$ cat config.mk
export PLATFORM = ihp-sg13g2
export DESIGN_NAME = adder_scoreboard_monitor
export DESIGN_NICKNAME = d
export VERILOG_FILES = /design/src/rtl/adder_mon_pkg.sv /design/src/rtl/mon_sync_fifo.sv /design/src/rtl/adder_scoreboard_monitor.sv
export SDC_FILE = /design/constraint.sdc
export NUM_CORES = 1
export LEC_CHECK = 0
export ABC_CLOCK_PERIOD_IN_PS = 1950
export BUFFER_PORTS_ARGS = -buffer_cell sg13g2_buf_4
export CORE_MARGIN = 22
export CORE_UTILIZATION = 40
export CTS_CLUSTER_SIZE = 8
export DETAILED_ROUTE_END_ITERATION = 6
export PLACE_DENSITY = 0.64
export SETUP_SLACK_MARGIN = 0.15
export SYNTH_ARGS = -nofsm -noshare
export SYNTH_HDL_FRONTEND = slang
export SYNTH_SLANG_ARGS = --single-unit
export TNS_END_PERCENT = 5
$ cat constraint.sdc
create_clock -name clk -period 1.95 [get_ports clk]
set_clock_uncertainty 0.2 [all_clocks]
set_input_delay 0 -clock clk [delete_from_list [all_inputs] [get_ports clk]]
set_output_delay 0 -clock clk [all_outputs]
set_load 0.03 [all_outputs]
$ cat src/rtl/adder_mon_pkg.sv
// adder_mon_pkg
// Shared definitions for the adder scoreboard monitor.
//   res_width()   : result width for a given operand width (carry bit included);
//                   used by the monitor to build its result type.
//   DEF_WIDTH     : default operand width.
//   RES_W         : result width at the default operand width.
//   OVF/UNF/FIRST : bit positions inside the sticky-flag vector.
package adder_mon_pkg;

  localparam int DEF_WIDTH = 4;

  // A sum of two WIDTH-bit operands needs one extra bit for the carry.
  function automatic int res_width(input int width);
    return width + 1;
  endfunction

  localparam int RES_W = res_width(DEF_WIDTH);

  // Sticky-flag vector layout.
  localparam int OVF    = 0;
  localparam int UNF    = 1;
  localparam int FIRST  = 2;
  localparam int FLAG_W = 3;

endpackage

$ cat src/rtl/mon_sync_fifo.sv
// mon_sync_fifo
// Single-clock FIFO holding the expected results, in order.
// Ports:
//   clk, rst      : clock; synchronous active-high reset (empties the queue)
//   push, wdata   : request to write wdata at the tail
//   pop           : request to remove the head
//   rdata         : current head (valid while empty is low)
//   full, empty   : occupancy status before this cycle's push/pop
//   count         : number of stored entries
// A pop on an empty queue is ignored. A push while full is accepted only when
// a pop happens in the same cycle; otherwise it is dropped.
module mon_sync_fifo #(
  parameter int DEPTH = 8,
  parameter int W     = 5
) (
  input  logic                       clk,
  input  logic                       rst,
  input  logic                       push,
  input  logic [W-1:0]               wdata,
  input  logic                       pop,
  output logic [W-1:0]               rdata,
  output logic                       full,
  output logic                       empty,
  output logic [$clog2(DEPTH+1)-1:0] count
);

  localparam int PTR_W = $clog2(DEPTH);
  localparam int CNT_W = $clog2(DEPTH+1);

  logic [W-1:0]     mem [DEPTH];
  logic [PTR_W-1:0] wr_ptr;
  logic [PTR_W-1:0] rd_ptr;
  logic             do_push;
  logic             do_pop;

  assign empty   = (count == '0);
  assign full    = (count == CNT_W'(DEPTH));
  assign do_pop  = pop && !empty;
  assign do_push = push && (!full || do_pop);
  assign rdata   = mem[rd_ptr];

  // DEPTH is a power of two, so the pointers wrap naturally.
  always_ff @(posedge clk) begin
    if (rst) begin
      wr_ptr <= '0;
      rd_ptr <= '0;
      count  <= '0;
    end else begin
      if (do_push) wr_ptr <= wr_ptr + 1'b1;
      if (do_pop)  rd_ptr <= rd_ptr + 1'b1;
      case ({do_push, do_pop})
        2'b10:   count <= count + 1'b1;
        2'b01:   count <= count - 1'b1;
        default: count <= count;
      endcase
    end
  end

  // Storage needs no reset; only entries between the pointers are ever read.
  always_ff @(posedge clk) begin
    if (do_push) mem[wr_ptr] <= wdata;
  end

endmodule

$ cat src/rtl/adder_scoreboard_monitor.sv
// adder_scoreboard_monitor
// Passive scoreboard beside the adder. Every accepted operand pair queues its
// expected sum; every DUT result is compared with the oldest queued sum.
// Ports:
//   clk, rst              : clock; synchronous active-high reset (wins over clear)
//   in_valid, a, b        : DUT accepted operands this cycle
//   out_valid, c          : DUT result this cycle
//   clear                 : zero counters, sticky flags and capture registers
//   pass_cnt, fail_cnt    : saturating match / mismatch counters
//   pending               : queued expected results
//   overflow, underflow   : sticky protocol flags
//   err_valid/exp/act     : one-cycle mismatch pulse with the values compared
//   first_valid/exp/act   : first mismatch since reset or clear
// Handshake: in_valid and out_valid are qualifiers only. Each is sampled on
// one rising edge and means one transaction; there is no ready, and the
// monitor never stalls the DUT.
module adder_scoreboard_monitor
  import adder_mon_pkg::*;
#(
  parameter int WIDTH = 4,
  parameter int DEPTH = 8,
  parameter int CNT_W = 16
) (
  input  logic                       clk,
  input  logic                       rst,
  input  logic                       in_valid,
  input  logic [WIDTH-1:0]           a,
  input  logic [WIDTH-1:0]           b,
  input  logic                       out_valid,
  input  logic [WIDTH:0]             c,
  input  logic                       clear,
  output logic [CNT_W-1:0]           pass_cnt,
  output logic [CNT_W-1:0]           fail_cnt,
  output logic [$clog2(DEPTH+1)-1:0] pending,
  output logic                       overflow,
  output logic                       underflow,
  output logic                       err_valid,
  output logic [WIDTH:0]             err_exp,
  output logic [WIDTH:0]             err_act,
  output logic [WIDTH:0]             first_exp,
  output logic [WIDTH:0]             first_act,
  output logic                       first_valid
);

  localparam int RW = res_width(WIDTH);
  typedef logic [RW-1:0] res_t;

  res_t              exp_sum;
  res_t              head;
  logic              full;
  logic              empty;
  logic              do_pop;
  logic              push_dropped;
  logic              mismatch;
  logic [FLAG_W-1:0] flags;

  // Zero-extend both operands so the carry lands in the top bit.
  assign exp_sum = {1'b0, a} + {1'b0, b};

  mon_sync_fifo #(
    .DEPTH (DEPTH),
    .W     (RW)
  ) u_fifo (
    .clk   (clk),
    .rst   (rst),
    .push  (in_valid),
    .wdata (exp_sum),
    .pop   (out_valid),
    .rdata (head),
    .full  (full),
    .empty (empty),
    .count (pending)
  );

  // Emptiness is judged before this cycle's push, so a same-cycle push is
  // never compared against the result arriving with it.
  assign do_pop       = out_valid && !empty;
  assign push_dropped = in_valid && full && !do_pop;
  assign mismatch     = do_pop && (head != c);

  assign overflow    = flags[OVF];
  assign underflow   = flags[UNF];
  assign first_valid = flags[FIRST];

  always_ff @(posedge clk) begin
    if (rst || clear) begin
      pass_cnt  <= '0;
      fail_cnt  <= '0;
      flags     <= '0;
      err_valid <= 1'b0;
      err_exp   <= '0;
      err_act   <= '0;
      first_exp <= '0;
      first_act <= '0;
    end else begin
      err_valid <= 1'b0;
      if (push_dropped)         flags[OVF] <= 1'b1;
      if (out_valid && empty)   flags[UNF] <= 1'b1;
      if (do_pop) begin
        if (mismatch) begin
          if (fail_cnt != '1) fail_cnt <= fail_cnt + 1'b1;
          err_valid <= 1'b1;
          err_exp   <= head;
          err_act   <= c;
          if (!flags[FIRST]) begin
            flags[FIRST] <= 1'b1;
            first_exp    <= head;
            first_act    <= c;
          end
        end else begin
          if (pass_cnt != '1) pass_cnt <= pass_cnt + 1'b1;
        end
      end
    end
  end

endmodule
* Yosys cells after proc, flatten, opt, wreduce, memory -nomap -nowiden *
Memories as Yosys holds them, arrays and structs flattened. A register that Yosys moved wholly into a read port is not among the register bits.
Index checks and enable logic that the tools add are counted.

word-level totals
  register bits = 66
  memory bits (writable) = 40
  bits of input ports = 18
  logic and storage cells = 54
  memories kept = 1

memory list
  name        depth  width  read ports  clocked after Yosys merged registers in  write ports  RTL line             source
  u_fifo.mem  8      5      1           1                                        1            mon_sync_fifo.sv:30  logic [W-1:0] mem [DEPTH];

cells by class
  add/sub/neg operators = 7
  equality and inequality tests = 6
  mux-type cells = 6
  bitwise gates (word level) = 3
  reductions and logical operators = 18

operator list
  operator                                             number
  adder 16 x 1 -> 16 bit, second input constant        2
  != test 16 bit, second input constant                2
  AND reduction 3 bit                                  3
  one-hot mux 4 bit (2 select lines)                   1
  adder 3 x 1 -> 3 bit, second input constant          2
  logical AND 1 bit                                    6
  two-way mux 3 bit                                    2
  adder 4 x 4 -> 5 bit                                 1
  != test 5 bit                                        1
  adder 4 x 1 -> 4 bit, second input constant          1
  equality test 4 bit, second input constant           1
  zero test 4 bit                                      1
  subtractor 4 x 1 -> 4 bit, second input constant     1
  zero test 1 bit                                      3
  two-way mux 1 bit                                    3
  inverter 1 bit                                       3
  equality test 2 x 1 -> 1 bit, second input constant  1
  equality test 2 bit, second input constant           1
  logical OR 1 bit                                     2
  AND reduction 2 bit                                  1
  nonzero test 2 bit                                   1
  OR reduction 2 bit                                   1

* Logic depth before layout (Yosys ltp) *
Gate-level depths: netlist of the first run.

  word-level depth = 7
  mapped depth = 11
  gate-level depth less buffers = 7

* Modules after synthesis *
From an unflattened synthesis of the first run, not the netlist that was laid out.

second synthesis, totals
  cells, all modules = 531
  area total of the unflattened synthesis = 10115.2 um^2

modules (own cells, without submodules)
  module                    instances  cells an instance  area an instance (um^2)  seq. area each (um^2)
  adder_scoreboard_monitor  1          336                5405.1                   2743.4
  mon_sync_fifo             1          195                4710.1                   2596.4

* Worst setup path before layout of the first run *
OpenSTA, ideal clock, no wires.

  path kind = register to register
  start point = reg (tool-made name)
  end point = reg pass_cnt[14]
  setup time = 118 ps
  arrival time = 1457 ps
  required time = 1632 ps
  path slack = 175 ps
  stages on the path, launching flop included = 11
  buffers on the path = 3
  period minus slack after synthesis = 1775 ps
  cell sequence = dfrbpq_1 > buf_16 > mux4_1 > mux2_1 > xor2_1 > nor2_2 > and3_1 > buf_8 > buf_16 > nand4_1 > mux2_1

RTL lines
  element               RTL line                         source
  to (signal assigned)  adder_scoreboard_monitor.sv:111  if (pass_cnt != '1) pass_cnt <= pass_cnt + 1'b1;
  to (decl)             adder_scoreboard_monitor.sv:32   output logic [CNT_W-1:0] pass_cnt,

==> impl_results.md, run 1 <==
- Status: finished, violations left
- Failing checks: max-fanout violations
- Worst-Skew Late Latency: 0.30 ns
- Post-route cell area: 0.01331 mm2
- Dominant cell type by area after synthesis: dfrbpq_1
- Tap cells: 0
- Crit Path Max Fanout: 7
- Startpoint types: flop
- GPL Wtd Cong: 0.5423
- Initial antenna violation count: 0
- Relative slew slack: 85.39%
- Metal2 wire length: 10780 um
- Cell with the most instances after synthesis: dfrbpq_1
- Hold path depth: 4
- Root Buffer: buf_8
- Crit path capture type: flop
- Synth Register Bits: 109
- Largest net degree at the start of global routing: 17
- Total GRT Usage: 6.353%
- Total grt overflow: 0
- Post-Syn Area: 0.01027 mm2
- Metal4 wire length: 355 um
- Max-fanout violation count: 1
- TritonCTS buffer count: 17
- WL/cell: 25.28 um
- I/O pins: 78
- Area of the core: 0.02538 mm2
- Final Max Tran Viols: 0
- Die width: 204.2 um
- Commonest cells post-synth: 109 x dfrbpq_1, 67 x mux2_1, 40 x nor2_1, 36 x and2_1, 36 x nand3_1
- Fin nets: 789
- Vias/cell: 5.703
- Diode count: 0
- Hold WC Path Type: primary input to flop
- Metal3 wire len: 8383 um
- P&R area growth vs syn: 29.57%
- Hold Vio Cnt, Final: 0
- Die area: 0.04172 mm2
- Drt initial violations: 204
- Layout cell share with drive strength beyond 1: 15.93%
- Synth top area share: 51.99%
- Post-synthesis sequential area ratio: 51.99%
- FP Rows: 42
- CP arrival: 1.84 ns
- Worst-path clk slew: 0.03 ns
- Period utilization: 94.86%
- Achievable Freq: 540.6 MHz
- Yosys Warn Count: 1
- Hold EP: u_fifo.mem[6][1]
- P_leak: 839.8 nW
- Cells after Synth: 539
- Vias in the first global route: 4646
- RSZ-0062 raised after global routing: true
- Top cells by area, synth: dfrbpq_1 52%, mux2_1 12%, and2_1 3.2%, nand3_1 3.2%, o21ai_1 3.0%
- Crit Path Category: flop to flop
- MaxCap Viol Count: 0
- RR Endpoint: pass_cnt[10]
- Clock Path Buffers: 2
- Initial core utilization: 40.48%
- HPWL Detailed: 15260 um
- Peak supply drop: 6.620 mV
- Reg2Reg Depth: 10
- Post-route DRC: 0
- PwrDens: 454.0 mW/mm2
- Routed WL: 19520 um
- Sink Count: 109
- Via count: 4403
- Placed standard-cell area: 0.01209 mm2
- Clock tree from TritonCTS: built
- Period minus WS final: 1.850 ns
- Htree depth: 4
- Power, Total: 0.006042 W
- Endpoints failing setup: 0
- Die Y: 204.2 um
- Distinct cell type count after synthesis: 35
- Ys flop type: dfrbpq_1
- Required time of the critical path: 1.94 ns
- Post-route ant nets: 0
- Worst slew pin tran: 0.3663 ns
- First drt pass iteration count: 4
- First-pass GRT wire length: 30770 um
- I/O Buffers: 77
- Reg2reg setup slack: 0.10 ns
- Avg Inst Size Synth: 19.06 um2
- Hold_sp: b[1]
-- routing by layer --
layer / share of wire [%] / GRT usage, %
Metal3: 43 / 9.882
Metal5: 0 / 0
Metal4: 1.8 / 0
Metal2: 55 / 16.24
-- repair_timing --
item,CTS,global route
setup buffers,2,6
resized for setup,13,5
endpoints found under the setup margin,47,55
hold buffers,17,0
pin swaps,3,10
hold endpoints to repair,68,0
-- flip-flops by register name, indices dropped and copies added, names as in the netlist, named ones only --
signal and count:
u_fifo.mem 40, fail_cnt 16, pass_cnt 16, err_act 5
err_exp 5, first_act 5, first_exp 5, u_fifo.count 4
flags 3, u_fifo.rd_ptr 3, u_fifo.wr_ptr 3, err_valid 1
-- cell usage in the layout (no fill, tap or decap), drive strengths merged, types with 3 or more instances in the layout --
cell type,synthesis,routed
nand3,36,36
inv,12,15
mux2,67,67
nor2b,4,4
dlygate4sd3,0,17
or4,3,3
and4,3,3
o21ai,34,34
nor2,44,44
nand4,17,17
nand3b,3,3
and2,36,36
dfrbpq,109,109
xor2,10,10
and3,4,4
mux4,6,6
nor3,7,7
a21oi,32,32
buf,38,143
or3,14,14
nand2b,10,10
nand2,29,29
xnor2,10,10
nor4,4,4
tiehi,1,109
-- how the worst max path moves through the flow --
stage          slack (ns)  startpoint  depth (start not counted)      endpoint
2_1_floorplan        0.18        flop                         10  pass_cnt[14]
3_3_place_gp         0.04        flop                          9   pass_cnt[1]
3_5_place_dp        -0.03        flop                          9   pass_cnt[1]
4_1_cts              0.13        flop                          8   pass_cnt[7]
5_1_grt              0.02        flop                          9  pass_cnt[10]
6_report             0.10        flop                         10  pass_cnt[10]
-- final cells by class --
cell class / instances / area (um2)
Fill cell: 1409 / 12070
Sequential cell: 109 / 5345
Multi-Input combinational cell: 379 / 4411
Timing Repair Buffer: 143 / 1929
Tie cell: 109 / 791.1
Clock buffer: 17 / 749.3
Inverter: 12 / 67.13
Clock inverter: 3 / 16.33
-- critical path, cell delays in order, from the launching register on --
cell and delay (ns):
dfrbpq_2 0.19, buf_8 0.09, buf_1 0.08, mux2_1 0.16, nor3_1 0.11, nor4_2 0.07, xnor2_1 0.15, and4_2 0.30
buf_2 0.12, nand3_1 0.09, mux2_1 0.16
-- kinds of logic after synthesis --
kind of cell / Yosys count / share of synthesized area (%)
XOR/XNOR: 20 / 2.826
flip-flops: 109 / 51.99
AO/OA/AOI/OAI: 70 / 6.323
multiplexers: 73 / 14.06
buffers and inverters: 50 / 5.017
AND/OR/NAND/NOR: 216 / 19.71
other: 1 / 0.07066
-- per-stage QoR --
stage	cells	worst slack [ns]	hold slack [ns]	TNS [ns]	utilization, %
2_1_floorplan	647	0.1752	-0.1473	0	-
3_3_place_gp	727	0.04110	-0.02839	0	47.65
3_5_place_dp	727	-0.02673	-0.02211	-0.03174	47.65
4_1_cts	766	0.1344	0.01129	0	52.09
5_1_grt	772	0.01913	0.02451	0	52.45
6_report	772	0.1001	0.01846	0	52.45
-- power breakdown --
part,switching (W),internal (W)
combinational,0.000361,0.000386
clock,0.000632,0.00123
sequential,0.0000968,0.00333
total,0.00109,0.00495
Power figures use the tool's default switching activity.
==> run 2, diff against run 1 <==
Settings changed: CORE_UTILIZATION 40 to 58, PLACE_DENSITY 0.64 to 0.86.
==> run 2 against run 1 <==
Against the previous run:
- the run still ends with max-fanout violations unresolved
- maximum frequency is 2.3% higher
- global-route usage is 2.1 points higher
- first-iteration DRC count is 62% higher
- combinational power is 4.4% higher
- via count is 6.0% higher
- hold slack better by 0.035 ns
- clock-buffer cell count stayed put
- die area is 25% lower
- sequential cell count stayed put
- largest cell class unchanged
==> impl_results.md, run 2 (same netlist as run 1, synthesis figures left out) <==
- Status: finished, violations left (unchanged)
- Failing checks: max-fanout violations (unchanged)
- Root Buffer: buf_4 (was buf_8)
- PwrDens: 409.2 mW/mm2 (was 454.0 mW/mm2)
- Max reg flops: 40 (unchanged)
- Metal2 wire length: 10780 um (about the same)
- Most frequent cells in the layout: 109 x tiehi, 104 x dfrbpq_1, 79 x buf_4, 67 x mux2_1, 45 x buf_1 (was 109 x tiehi, 106 x dfrbpq_1, 79 x buf_4, 67 x mux2_1, 40 x nor2_1)
- Clock Path Buffers: 2 (unchanged)
- Metal4 wire length: 810 um (was 355 um)
- Relative slew slack: 85.67% (was 85.39%)
- Worst-Skew Late Latency: 0.34 ns (was 0.30 ns)
- Metal3 wire len: 7931 um (was 8383 um)
- Diode count: 0 (unchanged)
- Initial core utilization: 58.39% (was 40.48%)
- Total GRT Usage: 8.417% (was 6.353%)
- Vias in the first global route: 4640 (was 4646)
- Setup TNS: 0 ns (unchanged)
- Clock tree from TritonCTS: built (unchanged)
- Startpoint types: flop (unchanged)
- Die Y: 177.1 um (was 204.2 um)
- GPL Wtd Cong: 0.5144 (was 0.5423)
- Vias/cell: 5.898 (was 5.703)
- Crit Path Max Fanout: 8 (was 7)
- Initial antenna violation count: 0 (unchanged)
- HPWL Detailed: 14310 um (was 15260 um)
- Die area: 0.03136 mm2 (was 0.04172 mm2)
- TritonCTS buffer count: 17 (unchanged)
- Hold Vio Cnt, Final: 0 (unchanged)
- MaxCap Viol Count: 0 (unchanged)
- Area of the core: 0.01759 mm2 (was 0.02538 mm2)
- Commonest non-fill, non-tap cell in the layout: tiehi (unchanged)
- Crit path capture type: flop (unchanged)
- Reg with most FFs: u_fifo.mem (unchanged)
- Worst-path clk slew: 0.04 ns (was 0.03 ns)
- P&R area growth vs syn: 27.52% (was 29.57%)
- Period minus WS final: 1.808 ns (was 1.850 ns)
- Hold path depth: 4 (unchanged)
- RSZ-0062 raised after global routing: true (unchanged)
- Max-fanout violation count: 1 (unchanged)
- Cell Count, Final, Fillers Out: 791 (was 772)
- Drt initial violations: 331 (was 204)
- Peak supply drop: 4.351 mV (was 6.620 mV)
- Routed WL: 19530 um (was 19520 um)
- Placed insts: 730 (was 727)
- FP Rows: 35 (was 42)
- I/O Buffers: 77 (unchanged)
- Die width: 177.1 um (was 204.2 um)
- P_leak: 382.4 nW (was 839.8 nW)
- Post-route ant nets: 0 (unchanged)
- Via count: 4665 (was 4403)
- Top flop regs: u_fifo.mem x40, fail_cnt x16, pass_cnt x16 (unchanged)
- Period utilization: 92.70% (was 94.86%)
- First-pass GRT wire length: 30590 um (was 30770 um)
- Layout cell share with drive strength beyond 1: 15.93% (about the same)
- Endpoints failing setup: 0 (unchanged)
- Post-route DRC: 0 (unchanged)
- Sink Count: 109 (unchanged)
- CP arrival: 1.82 ns (was 1.84 ns)
- Htree depth: 4 (unchanged)
- Fin nets: 808 (was 789)
- I/O pins: 78 (unchanged)
- Final Max Tran Viols: 0 (unchanged)
- Crit Path Category: flop to flop (unchanged)
- Worst slew pin tran: 0.3593 ns (was 0.3663 ns)
- Required time of the critical path: 1.96 ns (was 1.94 ns)
- Total grt overflow: 0 (unchanged)
- First drt pass iteration count: 6 (was 4)
- Hold WC Path Type: primary input to flop (unchanged)
- Reg2Reg Depth: 10 (unchanged)
- WL/cell: 24.70 um (was 25.28 um)
- Achievable Freq: 553.2 MHz (was 540.6 MHz)
- Tap cells: 0 (unchanged)
- Largest net degree at the start of global routing: 17 (unchanged)
==> run 2: final timing paths <==
| path | from | to | slack (ns) |
|---|---|---|---|
| hold / removal | out_valid | flags[1] | 0.05 |
| setup reg to reg | flop | fail_cnt[5] | 0.14 |
| setup / recovery | flop | fail_cnt[5] | 0.14 |
| hold reg to reg | err_exp[2] | err_exp[2] | 0.10 |
==> run 2: metrics by stage <==
stage          cell area [um2]  hold WS [ns]  total power, W  setup WS [ns]  util [%]
3_5_place_dp             12130      -0.03734        0.004155        0.04073     68.94
2_1_floorplan            11060       -0.1473        0.003960         0.1752         -
5_1_grt                  13100       0.05242        0.005527        0.02551     74.46
3_3_place_gp             12130      -0.04052        0.004131        0.09149     68.94
6_report                 13100       0.05345        0.005360         0.1424     74.46
4_1_cts                  12970       0.03213        0.005330         0.1282     73.75
==> run 2: timing repair <==
item,in CTS,in global routing
endpoints found under the hold margin,88,0
pin swaps,4,11
setup buffers,4,14
gates resized for setup,8,8
hold buffers,24,0
endpoints found under the setup margin,45,57
==> run 2: power by group <==
group | internal, W | total, W | switching (W)
Combinational | 0.000403 | 0.000780 | 0.000377
Clock | 0.000624 | 0.00115 | 0.000524
Sequential | 0.00333 | 0.00343 | 0.000105
Total | 0.00435 | 0.00536 | 0.00101
==> run 2: layout make-up <==
class / count / area, um2
tie cells: 109 / 791.1
repair buffers: 162 / 2067
inverters: 12 / 67.13
flip-flops and latches: 109 / 5349
multi-input cells: 379 / 4416
fillers: 712 / 4492
clock inverters: 3 / 16.33
clock buffers: 17 / 391.9
==> run 2: metal layers <==
| metal | GRT usage, % | share of wire (%) | up-vias |
|---|---|---|---|
| Metal2 | 22.56 | 55 | 2118 |
| Metal4 | 0.2922 | 4.1 | 4 |
| Metal1 | - | - | 2376 |
| Metal3 | 12.13 | 41 | 167 |
| Metal5 | 0 | 0.051 | - |
==> run 2: worst max-delay path, cell delays in order, from the launching register on <==
cell,delay (ns)
dfrbpq_2,0.21
buf_8,0.10
mux4_1,0.22
mux2_1,0.14
xor2_1,0.12
nor2_2,0.10
and3_1,0.18
buf_8,0.10
buf_2,0.12
or3_1,0.11
a21oi_1,0.08
==> run 3, diff against run 2 <==
Settings changed: ABC_CLOCK_PERIOD_IN_PS 1950 to 1940, CORE_ASPECT_RATIO set to 0.6, MAX_ROUTING_LAYER set to Metal4.
Clock period 1.95 ns to 1.94 ns, I/O delays scaled along.
==> run 3 against run 2 <==
Against the previous run:
- the run still ends with max-fanout violations unresolved
- sequential power about the same
- cell area increased by 1.2%
- via count decreased by 1.8%
- clock-buffer cell count unchanged
- setup slack got worse by 0.058 ns
- clock power increased by 63%
- sequential share of layout area decreased by 0.51 points
- first-iteration DRC count decreased by 22%
- register-to-register slack got worse by 0.06 ns
- critical path type unchanged
- largest cell class unchanged
- highest routed layer is now Metal4
==> impl_results.md, run 3 (same netlist as run 1, synthesis figures left out) <==
- Diode count: 0 (unchanged)
- Slowest cell on the critical path: dfrbpq_2 (was mux4_1)
- Final Core Density: 75.80% (was 74.46%)
- Peak supply drop: 4.054 mV (was 4.351 mV)
- Routed WL: 21340 um (was 19530 um)
- GPL Wtd Cong: 0.6188 (was 0.5144)
- Status: finished, violations left (unchanged)
- Layout cell share with drive strength beyond 1: 16.28% (was 15.93%)
- Initial antenna violation count: 0 (unchanged)
- Worst path buffer plus inverter count: 3 (unchanged)
- WL/cell: 27.57 um (was 24.70 um)
- Post-route ant nets: 0 (unchanged)
- Hold WC Path Type: primary input to flop (unchanged)
- RSZ-0062 raised after global routing: true (unchanged)
- Failing checks: max-fanout violations (unchanged)
- Slowest Stage Delay on Critical Path: 0.21 ns (was 0.22 ns)
- Crit Path Category: flop to flop (unchanged)
- Crit path max-delay family: simple AND/OR/NAND/NOR gates (unchanged)
- Vias/cell: 5.920 (was 5.898)
- Final Max Tran Viols: 0 (unchanged)
- Multi-input logic area: 0.004414 mm2 (was 0.004416 mm2)
- Root Buffer: buf_8 (was buf_4)
- Worst-path clk slew: 0.03 ns (was 0.04 ns)
- Vias in the first global route: 4812 (was 4640)
- CP most frequent cell: buf_8 (unchanged)
- Worst slew pin tran: 0.4064 ns (was 0.3593 ns)
- Crit Path Max Fanout: 8 (unchanged)
- Relative slew slack: 83.79% (was 85.67%)
- Fin nets: 791 (was 808)
- Initial core utilization: 58.73% (was 58.39%)
- Htree depth: 4 (unchanged)
- TritonCTS buffer count: 17 (unchanged)
- Achievable Freq: 539.0 MHz (was 553.2 MHz)
- Post-route DRC: 0 (unchanged)
- Required time of the critical path: 1.92 ns (was 1.96 ns)
- MaxCap Viol Count: 0 (unchanged)
- Endpoints failing setup: 0 (unchanged)
- CP arrival: 1.84 ns (was 1.82 ns)
- Total GRT Usage: 12.69% (was 8.417%)
- Via count: 4582 (was 4665)
- Register Area: 0.005345 mm2 (was 0.005349 mm2)
- First-pass GRT wire length: 33180 um (was 30590 um)
- Worst-Skew Late Latency: 0.30 ns (was 0.34 ns)
- Die width: 215.8 um (was 177.1 um)
- Hold Vio Cnt, Final: 0 (unchanged)
- Tap cells: 0 (unchanged)
- Setup TNS: 0 ns (unchanged)
- Die area: 0.03174 mm2 (was 0.03136 mm2)
- Commonest non-fill, non-tap cell in the layout: tiehi (unchanged)
- PwrDens: 461.0 mW/mm2 (was 409.2 mW/mm2)
- First drt pass iteration count: 4 (was 6)
- FP Rows: 27 (was 35)
- Die Y: 147.1 um (was 177.1 um)
- Area of the core: 0.01749 mm2 (was 0.01759 mm2)
- Reg with most FFs: u_fifo.mem (unchanged)
- P&R area growth vs syn: 29.06% (was 27.52%)
- HPWL Detailed: 16020 um (was 14310 um)
- Clock tree from TritonCTS: built (unchanged)
- Total grt overflow: 0 (unchanged)
- Crit path capture type: flop (unchanged)
- Clock Path Buffers: 2 (unchanged)
- Top flop regs: u_fifo.mem x40, fail_cnt x16, pass_cnt x16 (unchanged)
- Most frequent cells in the layout: 109 x tiehi, 106 x dfrbpq_1, 79 x buf_4, 67 x mux2_1, 39 x nor2_1 (was 109 x tiehi, 104 x dfrbpq_1, 79 x buf_4, 67 x mux2_1, 45 x buf_1)
- Period utilization: 95.64% (was 92.70%)
- Reg2reg setup slack: 0.08 ns (was 0.14 ns)
- Critical-path cell list: buf_8 > nand2b_1 > and4_1 > nor4_2 > xnor2_1 > buf_2 > and4_2 > buf_8 > nand3_1 > mux2_1 (was buf_8 > mux4_1 > mux2_1 > xor2_1 > nor2_2 > and3_1 > buf_8 > buf_2 > or3_1 > a21oi_1)
- Max reg flops: 40 (unchanged)
- Fill cells: 681 (was 712)
- I/O Buffers: 77 (unchanged)
- P_leak: 375.0 nW (was 382.4 nW)
- Drt initial violations: 259 (was 331)
- Sink Count: 109 (unchanged)
- Period minus WS final: 1.855 ns (was 1.808 ns)
- I/O pins: 78 (unchanged)
- Max-fanout violation count: 1 (unchanged)
- Largest net degree at the start of global routing: 17 (unchanged)
- Startpoint types: flop (unchanged)
[run 3: cell count changes in the layout (fill, tap and decap cells not counted), moves of 2 or more]
cell	change
buf_8	-16
dlygate4sd3_1	-7
buf_1	-11
buf_16	+16
dfrbpq_1	+2
dfrbpq_2	-2
[run 3: report_power, final]
group	total, W	switching (W)	internal, W
combinational	0.000780	0.000396	0.000384
sequential	0.00346	0.000113	0.00335
clock	0.00187	0.000629	0.00124
total	0.00611	0.00114	0.00497
[run 3: path summary, 6_finish.rpt]
| check | end | startpoint | depth (start not counted) |
|---|---|---|---|
| worst max-delay path | pass_cnt[11] | flop | 10 |
| worst min-delay path | u_fifo.mem[1][1] | b[1] | 4 |
| worst max register to register | pass_cnt[11] | flop | 10 |
| worst min register to register | flags[1] | flags[1] | 2 |
[run 3: stage by stage]
step / cells / hold WS [ns] / power, W / setup WS (ns) / instance area, um2
2_1_floorplan: 647 / -0.1473 / 0.003980 / 0.1652 / 11060
5_1_grt: 774 / 0.02098 / 0.006277 / -0.005057 / 13260
4_1_cts: 771 / 0.002085 / 0.006094 / 0.1230 / 13200
6_report: 774 / 0.009581 / 0.006111 / 0.08454 / 13260
3_3_place_gp: 731 / -0.05277 / 0.004146 / 0.1238 / 12120
3_5_place_dp: 731 / -0.04181 / 0.004188 / 0.06072 / 12120
[run 3: worst min-delay path: cells and delay by family]
family | cells | cell delay [ns]
xor+xnor | 2 | 0.25
mux | 1 | 0.16
buf+inv | 1 | 0.06
[run 3: final cells by class]
cell class / instances / area share, %
sequential: 109 / 40.32
multi-input combinational: 379 / 33.30
timing repair buffer: 145 / 14.13
tie: 109 / 5.968
clock buffer: 17 / 5.653
inverter: 12 / 0.5064
clock inverter: 3 / 0.1232
[run 3: repair_timing]
item	CTS	global route
hold buffers	16	0
gates cloned	0	0
setup endpoints to repair	48	59
setup buffers	4	3
resized for setup	11	6
pin swaps	4	3
hold endpoints to repair	63	0
[run 3: routing by layer]
layer / global-route usage, % / up-vias / wire length, um / share of wire [%]
Metal1: - / 2330 / - / -
Metal2: 23.11 / 2133 / 11520 / 54
Metal3: 14.41 / 119 / 9217 / 43
Metal4: 0.07050 / 0 / 601 / 2.8
Metal5: - / - / 0 / 0
